`src/rtl/cb_pkg.sv`:
```
// Shared definitions for the code-block dispatch path: FSM encoding and
// code-block byte lengths, also used by the segmentation size computation.
package cb_pkg;

  localparam int unsigned K_PLUS_BYTES  = 768;
  localparam int unsigned K_MINUS_BYTES = 760;
  localparam int unsigned CNT_W         = 13;

  typedef enum logic [1:0] {
    IDLE,
    ARB,
    STREAM
  } state_e;

endpackage

```
`src/rtl/cb_dispatch_if.sv`:
```
// Segmented byte stream in, broadcast lane bus out, plus status pulses.
interface cb_dispatch_if #(
  parameter int unsigned NUM_LANES = 2
);

  logic                 in_valid;
  logic                 in_ready;
  logic [7:0]           in_data;
  logic                 in_start;
  logic                 in_size;
  logic                 in_fill;
  logic                 in_crc;
  logic [NUM_LANES-1:0] lane_ready;
  logic [NUM_LANES-1:0] lane_valid;
  logic [7:0]           lane_data;
  logic                 lane_start;
  logic                 lane_last;
  logic                 lane_fill;
  logic                 lane_crc;
  logic                 lane_size;
  logic                 lane_abort;
  logic                 err_frame;
  logic [15:0]          blk_cnt;

  modport master (
    output in_valid, in_data, in_start, in_size, in_fill, in_crc, lane_ready,
    input  in_ready, lane_valid, lane_data, lane_start, lane_last, lane_fill,
           lane_crc, lane_size, lane_abort, err_frame, blk_cnt
  );

  modport slave (
    input  in_valid, in_data, in_start, in_size, in_fill, in_crc, lane_ready,
    output in_ready, lane_valid, lane_data, lane_start, lane_last, lane_fill,
           lane_crc, lane_size, lane_abort, err_frame, blk_cnt
  );

endinterface

```
`src/rtl/rr_arbiter.sv`:
```
// Combinational round-robin picker: first requester after ptr, wrapping.
module rr_arbiter #(
  parameter  int unsigned N  = 2,
  localparam int unsigned IW = (N > 1) ? $clog2(N) : 1
) (
  input  logic [N-1:0]  req,
  input  logic [IW-1:0] ptr,
  output logic          gnt_valid,
  output logic [IW-1:0] gnt_idx,
  output logic [N-1:0]  gnt_oh
);

  int unsigned   idx;
  logic [IW-1:0] sel;

  always_comb begin
    gnt_valid = 1'b0;
    gnt_idx   = '0;
    gnt_oh    = '0;
    idx       = 0;
    sel       = '0;
    for (int unsigned k = 1; k <= N; k++) begin
      idx = (32'(ptr) + k) % N;
      sel = IW'(idx);
      if (!gnt_valid && req[sel]) begin
        gnt_valid   = 1'b1;
        gnt_idx     = sel;
        gnt_oh[sel] = 1'b1;
      end
    end
  end

endmodule

```
`src/rtl/cb_dispatch.sv`:
```
// Assigns each whole code block to one ready lane (round-robin) and streams
// its bytes with backpressure, flagging missing or mid-block starts.
module cb_dispatch #(
  parameter int unsigned NUM_LANES     = 2,
  parameter int unsigned K_PLUS_BYTES  = cb_pkg::K_PLUS_BYTES,
  parameter int unsigned K_MINUS_BYTES = cb_pkg::K_MINUS_BYTES,
  parameter int unsigned CNT_W         = cb_pkg::CNT_W
) (
  input logic          clk,
  input logic          reset,
  cb_dispatch_if.slave bus
);

  import cb_pkg::*;

  localparam int unsigned GW = (NUM_LANES > 1) ? $clog2(NUM_LANES) : 1;

  state_e               state_q, state_d;
  logic [GW-1:0]        grant_q, grant_d;
  logic [NUM_LANES-1:0] grant_oh_q, grant_oh_d;
  logic [GW-1:0]        rr_ptr_q, rr_ptr_d;
  logic [CNT_W-1:0]     cnt_q, cnt_d;
  logic [CNT_W-1:0]     len_q, len_d;
  logic                 size_q, size_d;
  logic [15:0]          blk_cnt_q, blk_cnt_d;

  logic                 arb_valid;
  logic [GW-1:0]        arb_idx;
  logic [NUM_LANES-1:0] arb_oh;

  logic                 abort, xfer, is_last;

  rr_arbiter #(.N(NUM_LANES)) u_arb (
    .req       (bus.lane_ready),
    .ptr       (rr_ptr_q),
    .gnt_valid (arb_valid),
    .gnt_idx   (arb_idx),
    .gnt_oh    (arb_oh)
  );

  // A start on a non-first byte wins over transfer, whatever the lane's ready.
  always_comb begin
    abort   = (state_q == STREAM) && bus.in_valid && bus.in_start && (cnt_q != '0);
    xfer    = (state_q == STREAM) && !abort && bus.in_valid && bus.lane_ready[grant_q];
    is_last = (cnt_q == (len_q - CNT_W'(1)));
  end

  always_ff @(posedge clk or negedge reset) begin
    if (!reset) begin
      state_q    <= IDLE;
      grant_q    <= '0;
      grant_oh_q <= '0;
      rr_ptr_q   <= GW'(NUM_LANES - 1);
      cnt_q      <= '0;
      len_q      <= '0;
      size_q     <= 1'b0;
      blk_cnt_q  <= '0;
    end else begin
      state_q    <= state_d;
      grant_q    <= grant_d;
      grant_oh_q <= grant_oh_d;
      rr_ptr_q   <= rr_ptr_d;
      cnt_q      <= cnt_d;
      len_q      <= len_d;
      size_q     <= size_d;
      blk_cnt_q  <= blk_cnt_d;
    end
  end

  always_comb begin
    state_d    = state_q;
    grant_d    = grant_q;
    grant_oh_d = grant_oh_q;
    rr_ptr_d   = rr_ptr_q;
    cnt_d      = cnt_q;
    len_d      = len_q;
    size_d     = size_q;
    blk_cnt_d  = blk_cnt_q;
    unique case (state_q)
      IDLE: begin
        if (bus.in_valid && bus.in_start) begin
          len_d   = bus.in_size ? CNT_W'(K_PLUS_BYTES) : CNT_W'(K_MINUS_BYTES);
          size_d  = bus.in_size;
          state_d = ARB;
        end
      end
      ARB: begin
        if (arb_valid) begin
          grant_d    = arb_idx;
          grant_oh_d = arb_oh;
          rr_ptr_d   = arb_idx;
          cnt_d      = '0;
          state_d    = STREAM;
        end
      end
      STREAM: begin
        if (abort) begin
          state_d = IDLE;
        end else if (xfer) begin
          if (is_last) begin
            cnt_d     = '0;
            blk_cnt_d = blk_cnt_q + 16'd1;
            state_d   = IDLE;
          end else begin
            cnt_d = cnt_q + CNT_W'(1);
          end
        end
      end
      default: state_d = IDLE;
    endcase
  end

  always_comb begin
    bus.in_ready   = 1'b0;
    bus.lane_valid = '0;
    bus.lane_data  = '0;
    bus.lane_start = 1'b0;
    bus.lane_last  = 1'b0;
    bus.lane_fill  = 1'b0;
    bus.lane_crc   = 1'b0;
    bus.lane_size  = size_q;
    bus.lane_abort = 1'b0;
    bus.err_frame  = 1'b0;
    bus.blk_cnt    = blk_cnt_q;
    unique case (state_q)
      IDLE: begin
        bus.in_ready  = bus.in_valid && !bus.in_start;
        bus.err_frame = bus.in_valid && !bus.in_start;
      end
      ARB: ;
      STREAM: begin
        if (abort) begin
          bus.lane_abort = 1'b1;
          bus.err_frame  = 1'b1;
        end else begin
          bus.in_ready   = bus.lane_ready[grant_q];
          bus.lane_valid = xfer ? grant_oh_q : '0;
          bus.lane_data  = bus.in_data;
          bus.lane_fill  = bus.in_fill;
          bus.lane_crc   = bus.in_crc;
          bus.lane_start = xfer && (cnt_q == '0);
          bus.lane_last  = xfer && is_last;
        end
      end
      default: ;
    endcase
    // Combinational outputs are forced low while reset is held, not just after it.
    if (!reset) begin
      bus.in_ready   = 1'b0;
      bus.lane_valid = '0;
      bus.lane_data  = '0;
      bus.lane_start = 1'b0;
      bus.lane_last  = 1'b0;
      bus.lane_fill  = 1'b0;
      bus.lane_crc   = 1'b0;
      bus.lane_size  = 1'b0;
      bus.lane_abort = 1'b0;
      bus.err_frame  = 1'b0;
      bus.blk_cnt    = '0;
    end
  end

endmodule

```
`src/flat_wrapper.sv`:
```
// flat-port wrapper written by rule: the top's interface ports become plain ports
module cb_dispatch_flat import cb_pkg::*;
#(
  parameter int unsigned NUM_LANES     = 2,
  parameter int unsigned K_PLUS_BYTES  = cb_pkg::K_PLUS_BYTES,
  parameter int unsigned K_MINUS_BYTES = cb_pkg::K_MINUS_BYTES,
  parameter int unsigned CNT_W         = cb_pkg::CNT_W
)
  (clk, reset, bus_in_valid, bus_in_data, bus_in_start, bus_in_size, bus_in_fill, bus_in_crc, bus_lane_ready, bus_in_ready, bus_lane_valid, bus_lane_data, bus_lane_start, bus_lane_last, bus_lane_fill, bus_lane_crc, bus_lane_size, bus_lane_abort, bus_err_frame, bus_blk_cnt);
  cb_dispatch_if #(.NUM_LANES(NUM_LANES)) bus_i ();
  input logic clk;
  input logic reset;
  input wire logic [$bits(bus_i.in_valid)-1:0] bus_in_valid;
  input wire logic [$bits(bus_i.in_data)-1:0] bus_in_data;
  input wire logic [$bits(bus_i.in_start)-1:0] bus_in_start;
  input wire logic [$bits(bus_i.in_size)-1:0] bus_in_size;
  input wire logic [$bits(bus_i.in_fill)-1:0] bus_in_fill;
  input wire logic [$bits(bus_i.in_crc)-1:0] bus_in_crc;
  input wire logic [$bits(bus_i.lane_ready)-1:0] bus_lane_ready;
  output wire logic [$bits(bus_i.in_ready)-1:0] bus_in_ready;
  output wire logic [$bits(bus_i.lane_valid)-1:0] bus_lane_valid;
  output wire logic [$bits(bus_i.lane_data)-1:0] bus_lane_data;
  output wire logic [$bits(bus_i.lane_start)-1:0] bus_lane_start;
  output wire logic [$bits(bus_i.lane_last)-1:0] bus_lane_last;
  output wire logic [$bits(bus_i.lane_fill)-1:0] bus_lane_fill;
  output wire logic [$bits(bus_i.lane_crc)-1:0] bus_lane_crc;
  output wire logic [$bits(bus_i.lane_size)-1:0] bus_lane_size;
  output wire logic [$bits(bus_i.lane_abort)-1:0] bus_lane_abort;
  output wire logic [$bits(bus_i.err_frame)-1:0] bus_err_frame;
  output wire logic [$bits(bus_i.blk_cnt)-1:0] bus_blk_cnt;
  assign bus_i.in_valid = bus_in_valid;
  assign bus_i.in_data = bus_in_data;
  assign bus_i.in_start = bus_in_start;
  assign bus_i.in_size = bus_in_size;
  assign bus_i.in_fill = bus_in_fill;
  assign bus_i.in_crc = bus_in_crc;
  assign bus_i.lane_ready = bus_lane_ready;
  assign bus_in_ready = bus_i.in_ready;
  assign bus_lane_valid = bus_i.lane_valid;
  assign bus_lane_data = bus_i.lane_data;
  assign bus_lane_start = bus_i.lane_start;
  assign bus_lane_last = bus_i.lane_last;
  assign bus_lane_fill = bus_i.lane_fill;
  assign bus_lane_crc = bus_i.lane_crc;
  assign bus_lane_size = bus_i.lane_size;
  assign bus_lane_abort = bus_i.lane_abort;
  assign bus_err_frame = bus_i.err_frame;
  assign bus_blk_cnt = bus_i.blk_cnt;
  cb_dispatch #(.NUM_LANES(NUM_LANES), .K_PLUS_BYTES(K_PLUS_BYTES), .K_MINUS_BYTES(K_MINUS_BYTES), .CNT_W(CNT_W)) u_core (.clk(clk), .reset(reset), .bus(bus_i));
endmodule
```
`config.mk`:
```
export PLATFORM = ihp-sg13g2
export DESIGN_NAME = cb_dispatch_flat
export DESIGN_NICKNAME = d
export VERILOG_FILES = /design/src/rtl/cb_pkg.sv /design/src/rtl/cb_dispatch_if.sv /design/src/rtl/rr_arbiter.sv /design/src/rtl/cb_dispatch.sv /design/src/flat_wrapper.sv
export SDC_FILE = /design/constraint.sdc
export NUM_CORES = 1
export LEC_CHECK = 0
export BUFFER_PORTS_ARGS = -buffer_cell sg13g2_buf_1
export CORE_UTILIZATION = 50
export DETAILED_ROUTE_END_ITERATION = 10
export PLACE_DENSITY = 0.85
export SLEW_MARGIN = 25
export SYNTH_ARGS = -nofsm -noshare
export SYNTH_HDL_FRONTEND = slang
export SYNTH_SLANG_ARGS = --single-unit
```
`constraint.sdc`:
```
create_clock -name clk -period 2.6 [get_ports clk]
set_input_delay 0.26 -clock clk [delete_from_list [all_inputs] [get_ports clk]]
set_output_delay 0.26 -clock clk [all_outputs]
set_load 0.02 [all_outputs]
```
* Word level (Yosys, flattened, before mapping)
Cells that the tools add are included. W data, S select, Z words.
Word-level totals: output and inout port bits 34, input bits 17, logic and storage cells 111, bits in registers 49
Cells by class: reductions and logical operators 25, magnitude comparators 5, eq/ne operators 9, mux-type cells 57, $add $sub $neg 5, bitwise logic cells 2
Operators with widths (count):
- $mux W13 | 4
- $mux W1 | 31
- $pmux W13 S2 | 1
- $mux W8 | 3
- $mux W2 | 11
- $add A16 B1 Y16 const B | 1
- $mux W16 | 1
- $add A13 B1 Y13 const B | 1
- $eq A13 B13 Y1 | 1
- $logic_and A1 B1 Y1 | 13
- $logic_not A13 Y1 | 1
- $reduce_bool A13 Y1 | 1
- $sub A13 B1 Y13 const B | 1
- $reduce_and A4 Y1 | 3
- $mux W9 | 1
- $lt A1 B2 Y1 const B | 3
- $ne A2 B1 Y1 const B | 3
- $ne A3 B1 Y1 const B | 2
- $pmux W2 S3 | 1
- $pmux W1 S2 | 2
- $reduce_and A2 Y1 | 2
- $logic_not A1 Y1 | 3
- $add A1 B1 Y1 const B | 2
- $demux W1 S1 | 2
- 8 further kinds | 9

* Depth between registers and ports, before layout
Gate-level depths: netlist of run 1.
depth in word-level cells 12, gate-level depth with buffers 9, depth with buffers taken out 6

* Hierarchy
Synthesis of run 1 repeated with hierarchy kept, for this count alone.
Second synthesis, totals: cells, all modules 266, area total of the unflattened synthesis 4312.8 sq um
By module, submodules not included:
- cb_dispatch | area each 4263.8 sq um, cells each 260, seq. area each 1861.6 sq um, instances 1
- rr_arbiter | area each 49.0 sq um, cells each 6, seq. area each 0.0 sq um, instances 1

* Least setup slack after synthesis of run 1
OpenSTA, ideal clock, no wires.
path type register to output, start register u_core.cnt_q[9], end output port bus_lane_crc, setup slack 1.122 ns, cell stages (with the launch flop) 9, data arrival time 1.218 ns, buffers on the path 3, cell sequence dfrbpq_1 buf_8 or4_1 nor4_2 a21oi_2 buf_2 nor2_1 buf_1 and2_1
On the way: word-level cells in the longest chain between the ends 5
RTL lines:
- start: declaration | RTL line cb_dispatch.sv:22 | logic [CNT_W-1:0] cnt_q, cnt_d;
- start signal: assignment | RTL line cb_dispatch.sv:63 | cnt_q <= cnt_d;
- $reduce_bool A13 Y1 | RTL line cb_dispatch.sv:43 | abort = (state_q == STREAM) && bus.in_valid && bus.in_start && (cnt_q != '0);
- $logic_and A1 B1 Y1 | RTL line cb_dispatch.sv:43
- $mux W1 | RTL line cb_dispatch.sv:132 | if (abort) begin
- $mux W1 | RTL line cb_dispatch.sv:125 | unique case (state_q)
- $mux W1 | RTL line cb_dispatch.sv:148 | if (!reset) begin
- end: declaration | RTL line flat_wrapper.sv:26 | output wire logic [$bits(bus_i.lane_crc)-1:0] bus_lane_crc;
No other way between the ends.

* Final worst setup path of run 1
start register u_core.cnt_q[0], end output port bus_lane_fill
On the way: word-level cells in the longest chain between the ends 5
RTL lines:
- $reduce_bool A13 Y1 | RTL line cb_dispatch.sv:43
- $logic_and A1 B1 Y1 | RTL line cb_dispatch.sv:43
- $mux W1 | RTL line cb_dispatch.sv:132
- $mux W1 | RTL line cb_dispatch.sv:125
- $mux W1 | RTL line cb_dispatch.sv:148
- end: declaration | RTL line flat_wrapper.sv:25 | output wire logic [$bits(bus_i.lane_fill)-1:0] bus_lane_fill;
No other way between the ends.

==> metrics.txt, run 1 <==
Root Buffer buf_4; setup TNS 0 ns; DR vias/cell approximately 6.2; die height 125 um; number of antenna violations at the first check in global routing 0; Critical Path AT roughly 1.8 ns; Hold Path Class in2reg; Rel. slew slack 86.2%; Worst Path Required about 2.3 ns; clock share of power ~18%; Ys Warns 1; clock buffer depth 2; Power Density roughly 330 nW/um2; Reg power frac approximately 62%; DRT iter0 DRCs roughly 140; width of the die ~120 um; Inserted Diodes 0; post-route DRC violation count 0; Worst Hold Launch bus_in_size; CTS-repair resized insts 0; maximum VDD drop 3080 uV; First-pass DRT Iterations 4; wire per inst around 24 um; Initial Utilization 51.8%; Post-CTS Hold Buffers 0; DP Wirelength 6230 um; max-fanout violation count 0; combinational share of power 19.9%; RR Startpoint u_core.cnt_q[10]; Post-Synthesis Cells ~260; CTS buffer count 9; Fmax around 500 MHz; reg2reg path depth 8; n_taps 0; Total Wirelength about 8000 um; PortBufs 50; area grow syn2layout 13.4%; Clock Latency Late Sink 0.23 ns; vias 2061; Layout Skew between 0.006 and 0.007 ns; first-pass GRT wire length ~13000 um; row count 23; routability congestion estimate 0.515; final hold vios 0; final worst path period share around four fifths; Startpoint Class flop; Reg clk slew, reported paths 0.04 ns; crit end category output pin; Worst Setup SP u_core.cnt_q[0]; crit path time final roughly 2 ns; pre-CTS WS just over 0.8 ns; die footprint 15500 um2; setup ws final between 0.5 and 0.6 ns; Mapped Area 4020 um2; total global routing overflow 0; H-tree depth 3; reg-to-reg endpoint u_core.blk_cnt_q[9]; max-slew violation count 0; CP Class reg2out; largest net degree at the start of global routing 9; post-CTS setup buffer count 0; Nets roughly 350; Internal about 0.0011 W; setup violation total in the final timing report 0; status completed; Hold Path Stages 2; unrepaired setup endpoints after global routing no; layout cell share with drive strength beyond 1 around 4.5%; TritonCTS Sinks 37; synthesized flop and latch total 37; syn_nets 280; core area around 7800 um2; TritonCTS clock tree built; Syn Area/Cell approximately 15 um2; vias in the first global route 2112; Distinct cells, synth 31; Reg2Reg Setup Slack roughly 0.76 ns; sequential area share after synthesis 45.1%; Detail Route Antenna Nets 0; Max FO, Critical Path 8; static leakage 216 nW; worst hold endpoint u_core.len_q[7]; Total GRT Usage 7.57%; IO Pins 51; Psw between 0.0003 and 0.0004 W; Sw Share 25.2%; total of max-cap violations 0; Slew @ Worst Pin around 0.35 ns
[cell type report]
cell class | instances | area [um2]
Fill cell | 432 | 3200
Multi-Input combinational cell | 201 | 2030
Clock inverter | 3 | 16.3
Inverter | 12 | 65.3
Clock buffer | 9 | 131
Sequential cell | 37 | 1810
Timing Repair Buffer | 70 | 508
[cell families (layout without fill, tap and decap cells)]
logic type      Yosys count  count (layout)  synth area share (%)
simple gates            140             140                  32.7
compound gates           39              39                  9.42
flops                    37              37                  45.1
mux                       3               3                  1.35
xor+xnor                 19              19                  6.86
buf+inv                  25              94                  4.56
[power by group through the flow]
stage	clock network, W	logic [W]	registers [W]
after global routing	0.000295	0.000329	0.000943
after global placement	0	0.000285	0.000936
final	0.000265	0.000298	0.000932
after CTS	0.000268	0.000296	0.000932
after detailed placement	0	0.000295	0.000940
after floorplan	0	0.000219	0.000926
[metrics by stage]
| stage | utilization (%) | instances | power [W] | cell area, um2 | hold slack, ns |
|---|---|---|---|---|---|
| 2_1_floorplan | - | 263 | 0.00114 | 4020 | 0.255 |
| 3_3_place_gp | 56.8 | 320 | 0.00122 | 4410 | 0.267 |
| 3_5_place_dp | 56.8 | 320 | 0.00123 | 4410 | 0.278 |
| 4_1_cts | 58.7 | 332 | 0.00150 | 4560 | 0.173 |
| 5_1_grt | 58.7 | 332 | 0.00157 | 4560 | 0.164 |
| 6_report | 58.7 | 332 | 0.00150 | 4560 | 0.179 |
[flip-flops by register name (all words and copies together) (netlist names)]
| name | flops |
|---|---|
| u_core.blk_cnt_q | 16 |
| u_core.cnt_q | 13 |
| u_core.len_q | 3 |
| u_core.grant_oh_q | 2 |
| u_core.state_q | 2 |
| u_core.rr_ptr_q | 1 |
[synth_stat cells]
| cell type | n | area (um2) |
|---|---|---|
| dfrbpq_1 | 37 | 1810 |
| o21ai_1 | 22 | 200 |
| nor2_1 | 14 | 102 |
| or2_1 | 2 | 18.1 |
| xnor2_1 | 4 | 58.1 |
| a21oi_1 | 9 | 81.6 |
| a21oi_2 | 1 | 14.5 |
| nand2b_1 | 5 | 45.4 |
| nor3_2 | 1 | 16.3 |
| nor2b_1 | 2 | 18.1 |
| nand4_1 | 8 | 87.1 |
| mux2_1 | 3 | 54.4 |
| buf_1 | 8 | 58.1 |
| nor4_1 | 8 | 87.1 |
| buf_8 | 1 | 23.6 |
| buf_2 | 4 | 36.3 |
| a21o_1 | 4 | 50.8 |
| a22oi_1 | 3 | 32.5 |
| nor2b_2 | 1 | 12.7 |
| and3_1 | 6 | 76.2 |
| xor2_1 | 15 | 218 |
| nand3_1 | 18 | 163 |
| and3_2 | 1 | 12.7 |
| inv_1 | 12 | 65.3 |
| or4_1 | 2 | 29.0 |
| and2_1 | 30 | 272 |
| nor4_2 | 1 | 21.8 |
| nor2_2 | 1 | 10.9 |
| and4_1 | 3 | 43.5 |
| nand2_1 | 19 | 138 |
| nor3_1 | 18 | 163 |
[how the worst max path moves through the flow]
stage,endpoint,cells after the start
after CTS,bus_lane_data[0],7
after global routing,bus_lane_data[1],7
after floorplan,bus_lane_crc,8
final,bus_lane_fill,7
after detailed placement,u_core.blk_cnt_q[9],8
after global placement,bus_lane_data[2],7
[cells in the final DEF (no fill, tap or decap), types with 3 or more instances in the layout]
cell type,count
a21o_1,4
a21oi_1,9
a22oi_1,3
and2_1,30
and3_1,6
and4_1,3
buf_1,70
buf_4,9
dfrbpq_1,37
inv_1,15
mux2_1,3
nand2_1,19
nand2b_1,5
nand3_1,18
nand4_1,8
nor2_1,14
nor3_1,18
nor4_1,8
o21ai_1,22
xnor2_1,4
xor2_1,15
[worst max-delay path, stage by stage, from the launching register on]
cell and delay (ns):
dfrbpq_1 0.23, or4_1 0.23, nor4_2 0.21, a21oi_2 0.19
nor2_1 0.24, buf_1 0.19, and2_1 0.11, buf_1 0.12
[layer usage]
metal	vias to the layer above	GRT usage, %	routed length, um
Metal3	44	11.8	3650
Metal5	-	0	0
Metal4	0	0	176
Metal1	1075	-	-
Metal2	942	19.4	4120
Power figures use the tool's default switching activity.
==> run 2, diff against run 1 <==
ABC_AREA = 1   (was default)
clock period = 1.9 ns   (was 2.6 ns; I/O delays follow)
==> metrics.txt, run 2 <==
post-route DRC violation count 0 (unchanged); Total GRT Usage 6.69% (-0.88 points); ys flop type dfrbpq_1; PortBufs 50 (unchanged); crit end category output pin; Overall Power 0.00201 W (+34%); Max FO, Critical Path 6 (-2); TritonCTS clock tree built; Internal 0.00152 W (+36%); Inserted Diodes 0 (unchanged); Post-synth top cells inv_1 (52), nand2_1 (44), dfrbpq_1 (37); core area 7300 um2 (-5.9%); synthesized flop and latch total 37 (unchanged); routed wl Metal4 125 um (-29%); unrepaired setup endpoints after global routing no; setup violation total in the final timing report 0 (unchanged); clock share of power 17.6% (about the same); area of the multi-input gates 1710 um2 (-15%); setup TNS 0 ns (unchanged); largest net degree at the start of global routing 9 (unchanged); number of antenna violations at the first check in global routing 0 (unchanged); Initial Utilization 53.3% (+1.5 points); DRT iter0 DRCs 105 (-27%); width of the die 123 um (-1.2%); DR vias/cell 5.40 (-13%); clock buffer depth 2 (unchanged); die height 123 um (-1.2%); Syn Area/Cell 13.9 um2 (-9.1%); most flop-heavy register u_core.blk_cnt_q; routability congestion estimate 0.490 (-4.9%); Reg power frac 61.5% (-0.8 points); post-CTS setup buffer count 0 (unchanged); Rel. slew slack 90.4% (+4.2 points); vias 1880 (-8.8%); Psw 0.000493 W (+31%); sequential area share after synthesis 46.6% (+1.5 points); wire length on Metal3 2830 um (-22%); Fillers 409 (-5.3%); layout cell share with drive strength beyond 1 10.9% (+6.4 points); fin cells 348 (+4.8%); Root Buffer buf_4; TritonCTS Sinks 37 (unchanged); Slew @ Worst Pin 0.240 ns (-0.106 ns); Layout Skew 0.00383 ns (-0.00257 ns); vias in the first global route 1939 (-8.2%); crit path time final approximately 1.7 ns; status completed; most frequent cells in the layout buf_1 (60), inv_1 (55), nand2_1 (44), dfrbpq_1 (37), nor2_1 (26); die footprint 15200 um2 (-2.3%); area share of the largest cell type after synthesis 46.6% (+1.5 points); number of flip-flops in the largest register 16 (unchanged); final core utilization 60.8% (+2.0 points); static leakage 194 nW (-10%); Sw Share 24.5% (-0.69 points); final worst path period share just under 90%; n_taps 0 (unchanged); combinational share of power 20.9% (+1.0 points); footprint of the flip-flops and latches 1810 um2 (unchanged); Reg clk slew, reported paths 0.04 ns (about the same); commonest non-fill, non-tap cell in the layout buf_1; WHS 0.161 ns (-0.0171 ns); Post-CTS Hold Buffers 0 (unchanged); Mapped Area 3890 um2 (-3.2%); Fmax roughly 600 MHz; row count 22 (-4.3%); Hold Path Class in2reg; most frequent cell after synthesis inv_1; CP Class reg2out; wire per inst 20.0 um (-16%); max-slew violation count 0 (unchanged); total global routing overflow 0 (unchanged); max-fanout violation count 0 (unchanged); Total Wirelength 6960 um (-12%); total of max-cap violations 0 (unchanged); CTS-repair resized insts 0 (unchanged); H-tree depth 3 (unchanged); Cells after DPL 336 (+5.0%); top sig layer Metal4; Detail Route Antenna Nets 0 (unchanged); Synth area leader dfrbpq_1; most area-consuming cells after synthesis dfrbpq_1 (47%), nand2_1 (8.2%), inv_1 (7.3%); Critical Path AT 1.46 ns (-0.31 ns); DP Wirelength 5700 um (-8.5%); Routed Metal2 length 4000 um (-2.7%); CTS buffer count 9 (unchanged); maximum VDD drop 2360 uV (-23%); Worst Path Required 1.71 ns (-0.63 ns); Nets 364 (+4.6%); Startpoint Class flop; Ys Warns 1 (unchanged); Clock Latency Late Sink 0.23 ns (about the same); IO Pins 51 (unchanged); first-pass GRT wire length 11700 um (-11%); area grow syn2layout 14.0%; Post-Synthesis Cells 280 (+6.5%); final hold vios 0 (unchanged); syn_nets 297 (+6.1%); Distinct cells, synth 26 (-16%); First-pass DRT Iterations 4 (unchanged); Power Density 452 nW/um2 (+38%); biggest regs u_core.blk_cnt_q x16, u_core.cnt_q x13, u_core.len_q x3
==> run 2: metrics by stage <==
step | worst slack [ns] | instance area (um2)
3_5_place_dp | 0.430 | 4290
4_1_cts | 0.215 | 4440
6_report | 0.247 | 4440
3_3_place_gp | 0.517 | 4290
5_1_grt | 0.0596 | 4440
2_1_floorplan | 0.642 | 3890
==> run 2: path summary, 6_finish.rpt <==
path                                           start                   end  slack (ns)  depth (start not counted)
worst max-delay path                 u_core.cnt_q[6]         bus_lane_last        0.25                         10
worst min-delay path                     bus_in_size       u_core.len_q[8]        0.16                          3
worst max register to register       u_core.cnt_q[6]   u_core.blk_cnt_q[3]        0.39                         12
worst min register to register  u_core.blk_cnt_q[14]  u_core.blk_cnt_q[14]        0.29                          1
max in group asynchronous                      reset       u_core.cnt_q[5]        1.03                          4
min in group asynchronous                      reset   u_core.blk_cnt_q[0]        0.40                          2
==> run 2: kinds of logic (layout without fill, tap and decap cells) <==
| family | count (synthesis) | count (layout) | synth area share (%) |
|---|---|---|---|
| and+or+nand+nor | 135 | 135 | 30.1 |
| xor gates and xnor gates | 20 | 20 | 7.46 |
| DFF | 37 | 37 | 46.6 |
| buffers and inverters | 61 | 129 | 9.41 |
| AOI/OAI and AO/OA | 27 | 27 | 6.48 |
==> run 2: final cells by class <==
type / instances / area share [%]
flip-flops and latches: 37 / 40.8
multi-input cells: 182 / 38.6
repair buffers: 60 / 9.81
inverters: 57 / 7.44
clock buffers: 9 / 2.94
clock inverters: 3 / 0.368
==> run 2: power by group through the flow <==
stage	Clock, W	Combinational (W)	Sequential [W]
after global routing	0.000396	0.000469	0.00124
after floorplan	0	0.000315	0.00123
after detailed placement	0	0.000419	0.00125
after CTS	0.000366	0.000421	0.00124
final	0.000354	0.000419	0.00124
after global placement	0	0.000407	0.00124
==> run 2: critical path, cell delays in order (launching register included) <==
cell	delay [ns]
dfrbpq_1	0.21
nor2_2	0.08
nand2_1	0.08
nor2_2	0.07
nand2_2	0.07
nand2_2	0.05
nand2_2	0.06
nor2b_2	0.14
nand2_1	0.19
nor4_1	0.14
buf_1	0.16
==> run 2: routing by layer <==
metal   GRT usage (%)  vias to the layer above
Metal2           18.5                      830
Metal3           9.48                       30
Metal5              0                        -
Metal4              0                        0
Metal1              -                     1020
==> run 3, diff against run 2 <==
CTS_CLUSTER_DIAMETER = 60   (was default)
REMOVE_ABC_BUFFERS = 1   (was default)
==> metrics.txt, run 3 (same netlist as run 2, synthesis figures left out) <==
core area 7300 um2 (unchanged); wire per inst 19.5 um (-2.8%); setup violation total in the final timing report 0 (unchanged); row count 22 (unchanged); setup TNS 0 ns (unchanged); DP Wirelength 5680 um (-0.32%); routed wl Metal4 171 um (+37%); Sw Share 24.6% (+0.10 points); first-pass GRT wire length 10900 um (-6.8%); DR vias/cell 5.21 (-3.5%); CTS buffer count 9 (unchanged); PortBufs 50 (unchanged); maximum VDD drop 4040 uV (+71%); layout cell share with drive strength beyond 1 11.2% (+0.26 points); Worst Path Required 1.71 ns (about the same); IO Pins 51 (unchanged); largest net degree at the start of global routing 9 (unchanged); Startpoint Class flop; Slew @ Worst Pin 0.201 ns (-0.0385 ns); Power Density 452 nW/um2 (about the same); Fillers 401 (-2.0%); crit path time final 1.66 ns (+0.00399 ns); CTS-repair resized insts 0 (unchanged); Root Buffer buf_4; Initial Utilization 53.3% (unchanged); CP Class reg2out; Psw 0.000496 W (+0.58%); post-CTS setup buffer count 0 (unchanged); vias in the first global route 1862 (-4.0%); Hold Path Class in2reg; Detail Route Antenna Nets 0 (unchanged); Layout Skew 0.00474 ns (+0.000902 ns); Max FO, Critical Path 6 (unchanged); vias 1819 (-3.2%); final worst path period share 87.2% (+0.21 points); post-route DRC violation count 0 (unchanged); Post-CTS Hold Buffers 0 (unchanged); Total GRT Usage 6.30% (-0.39 points); total of max-cap violations 0 (unchanged); Fmax 603 MHz (-0.24%); clock buffer depth 2 (unchanged); routability congestion estimate 0.506 (+3.2%); First-pass DRT Iterations 4 (unchanged); TritonCTS Sinks 37 (unchanged); most flop-heavy register u_core.blk_cnt_q; total global routing overflow 0 (unchanged); Reg power frac 61.5% (about the same); crit end category output pin; Inserted Diodes 0 (unchanged); unrepaired setup endpoints after global routing no; Routed Metal2 length 3920 um (-2.2%); status completed; Nets 365 (+0.27%); commonest non-fill, non-tap cell in the layout buf_1; setup ws final 0.243 ns (-0.00399 ns); final hold vios 0 (unchanged); die footprint 15200 um2 (unchanged); n_taps 0 (unchanged); DRT iter0 DRCs 75 (-29%); pre-CTS WS 0.442 ns (+0.0118 ns); Internal 0.00152 W (about the same); H-tree depth 3 (unchanged); width of the die 123 um (unchanged); Rel. slew slack 92.0% (+1.5 points); wire length on Metal3 2700 um (-4.7%); static leakage 198 nW (+2.1%); Total Wirelength 6790 um (-2.5%); TritonCTS clock tree built; Reg clk slew, reported paths 0.04 ns (about the same); Clock Latency Late Sink 0.22 ns (about the same); most frequent cells in the layout buf_1 (60), inv_1 (55), nand2_1 (44), dfrbpq_1 (37), nor2_1 (26); number of antenna violations at the first check in global routing 0 (unchanged); die height 123 um (unchanged); area grow syn2layout 14.3%; Critical Path AT 1.47 ns (about the same); number of flip-flops in the largest register 16 (unchanged); top sig layer Metal4; max-slew violation count 0 (unchanged); combinational share of power 21.3% (+0.4 points); max-fanout violation count 0 (unchanged); clock share of power 17.2% (-0.4 points); biggest regs u_core.blk_cnt_q x16, u_core.cnt_q x13, u_core.len_q x3
## run 3: cell types whose count changed in the layout (fill, tap and decap cells not counted)
| cell | previous run | this run |
|---|---|---|
| buf_2 | 0 | 1 |
## run 3: final cells by class
class | instances | area [um2] | share of cell area [%]
Sequential cell | 37 | 1810 | 40.7
Clock buffer | 9 | 131 | 2.94
Timing Repair Buffer | 61 | 445 | 9.99
Clock inverter | 3 | 16.3 | 0.367
Multi-Input combinational cell | 182 | 1710 | 38.5
Inverter | 57 | 330 | 7.42
## run 3: per-layer routing
metal / vias up / global-route usage, %
Metal5: - / 0
Metal4: 0 / 0.153
Metal3: 34 / 9.20
Metal2: 766 / 16.9
Metal1: 1019 / -
## run 3: stage by stage
step / hold slack [ns] / power (W) / area, um2 / util (%) / std cells
global route: 0.172 / 0.00211 / 4450 / 60.9 / 349
floorplan: 0.260 / 0.00154 / 3860 / - / 276
CTS: 0.162 / 0.00202 / 4450 / 60.9 / 349
global placement: 0.278 / 0.00165 / 4300 / 58.9 / 337
finish: 0.165 / 0.00201 / 4450 / 60.9 / 349
detailed placement: 0.281 / 0.00168 / 4300 / 58.9 / 337
## run 3: worst paths after layout
| kind | startpoint | endpoint | slack, ns | cells after the start |
|---|---|---|---|---|
| max | u_core.cnt_q[3] | bus_lane_last | 0.24 | 10 |
| min | bus_lane_ready[0] | u_core.grant_oh_q[0] | 0.17 | 3 |
| max reg2reg | u_core.cnt_q[3] | u_core.blk_cnt_q[3] | 0.44 | 12 |
| min reg2reg | u_core.blk_cnt_q[6] | u_core.blk_cnt_q[6] | 0.30 | 1 |
| max in group asynchronous | reset | u_core.cnt_q[6] | 1.00 | 4 |
| min in group asynchronous | reset | u_core.grant_oh_q[1] | 0.25 | 1 |
## run 3: power by group through the flow
stage                     Clock, W  Sequential [W]  Combinational (W)
after floorplan                  0         0.00123           0.000310
after global routing      0.000385         0.00124           0.000477
final                     0.000346         0.00124           0.000429
after CTS                 0.000354         0.00124           0.000430
after global placement           0         0.00124           0.000411
after detailed placement         0         0.00125           0.000429
## run 3: critical path: stages (launching register included)
cell and delay [ns]:
dfrbpq_1 0.22, inv_4 0.04, nand3b_1 0.11, nor2_2 0.07
nand2_2 0.07, nand2_2 0.05, nand2_2 0.07, nor2b_2 0.13
nand2_1 0.19, nor4_1 0.13, buf_1 0.15
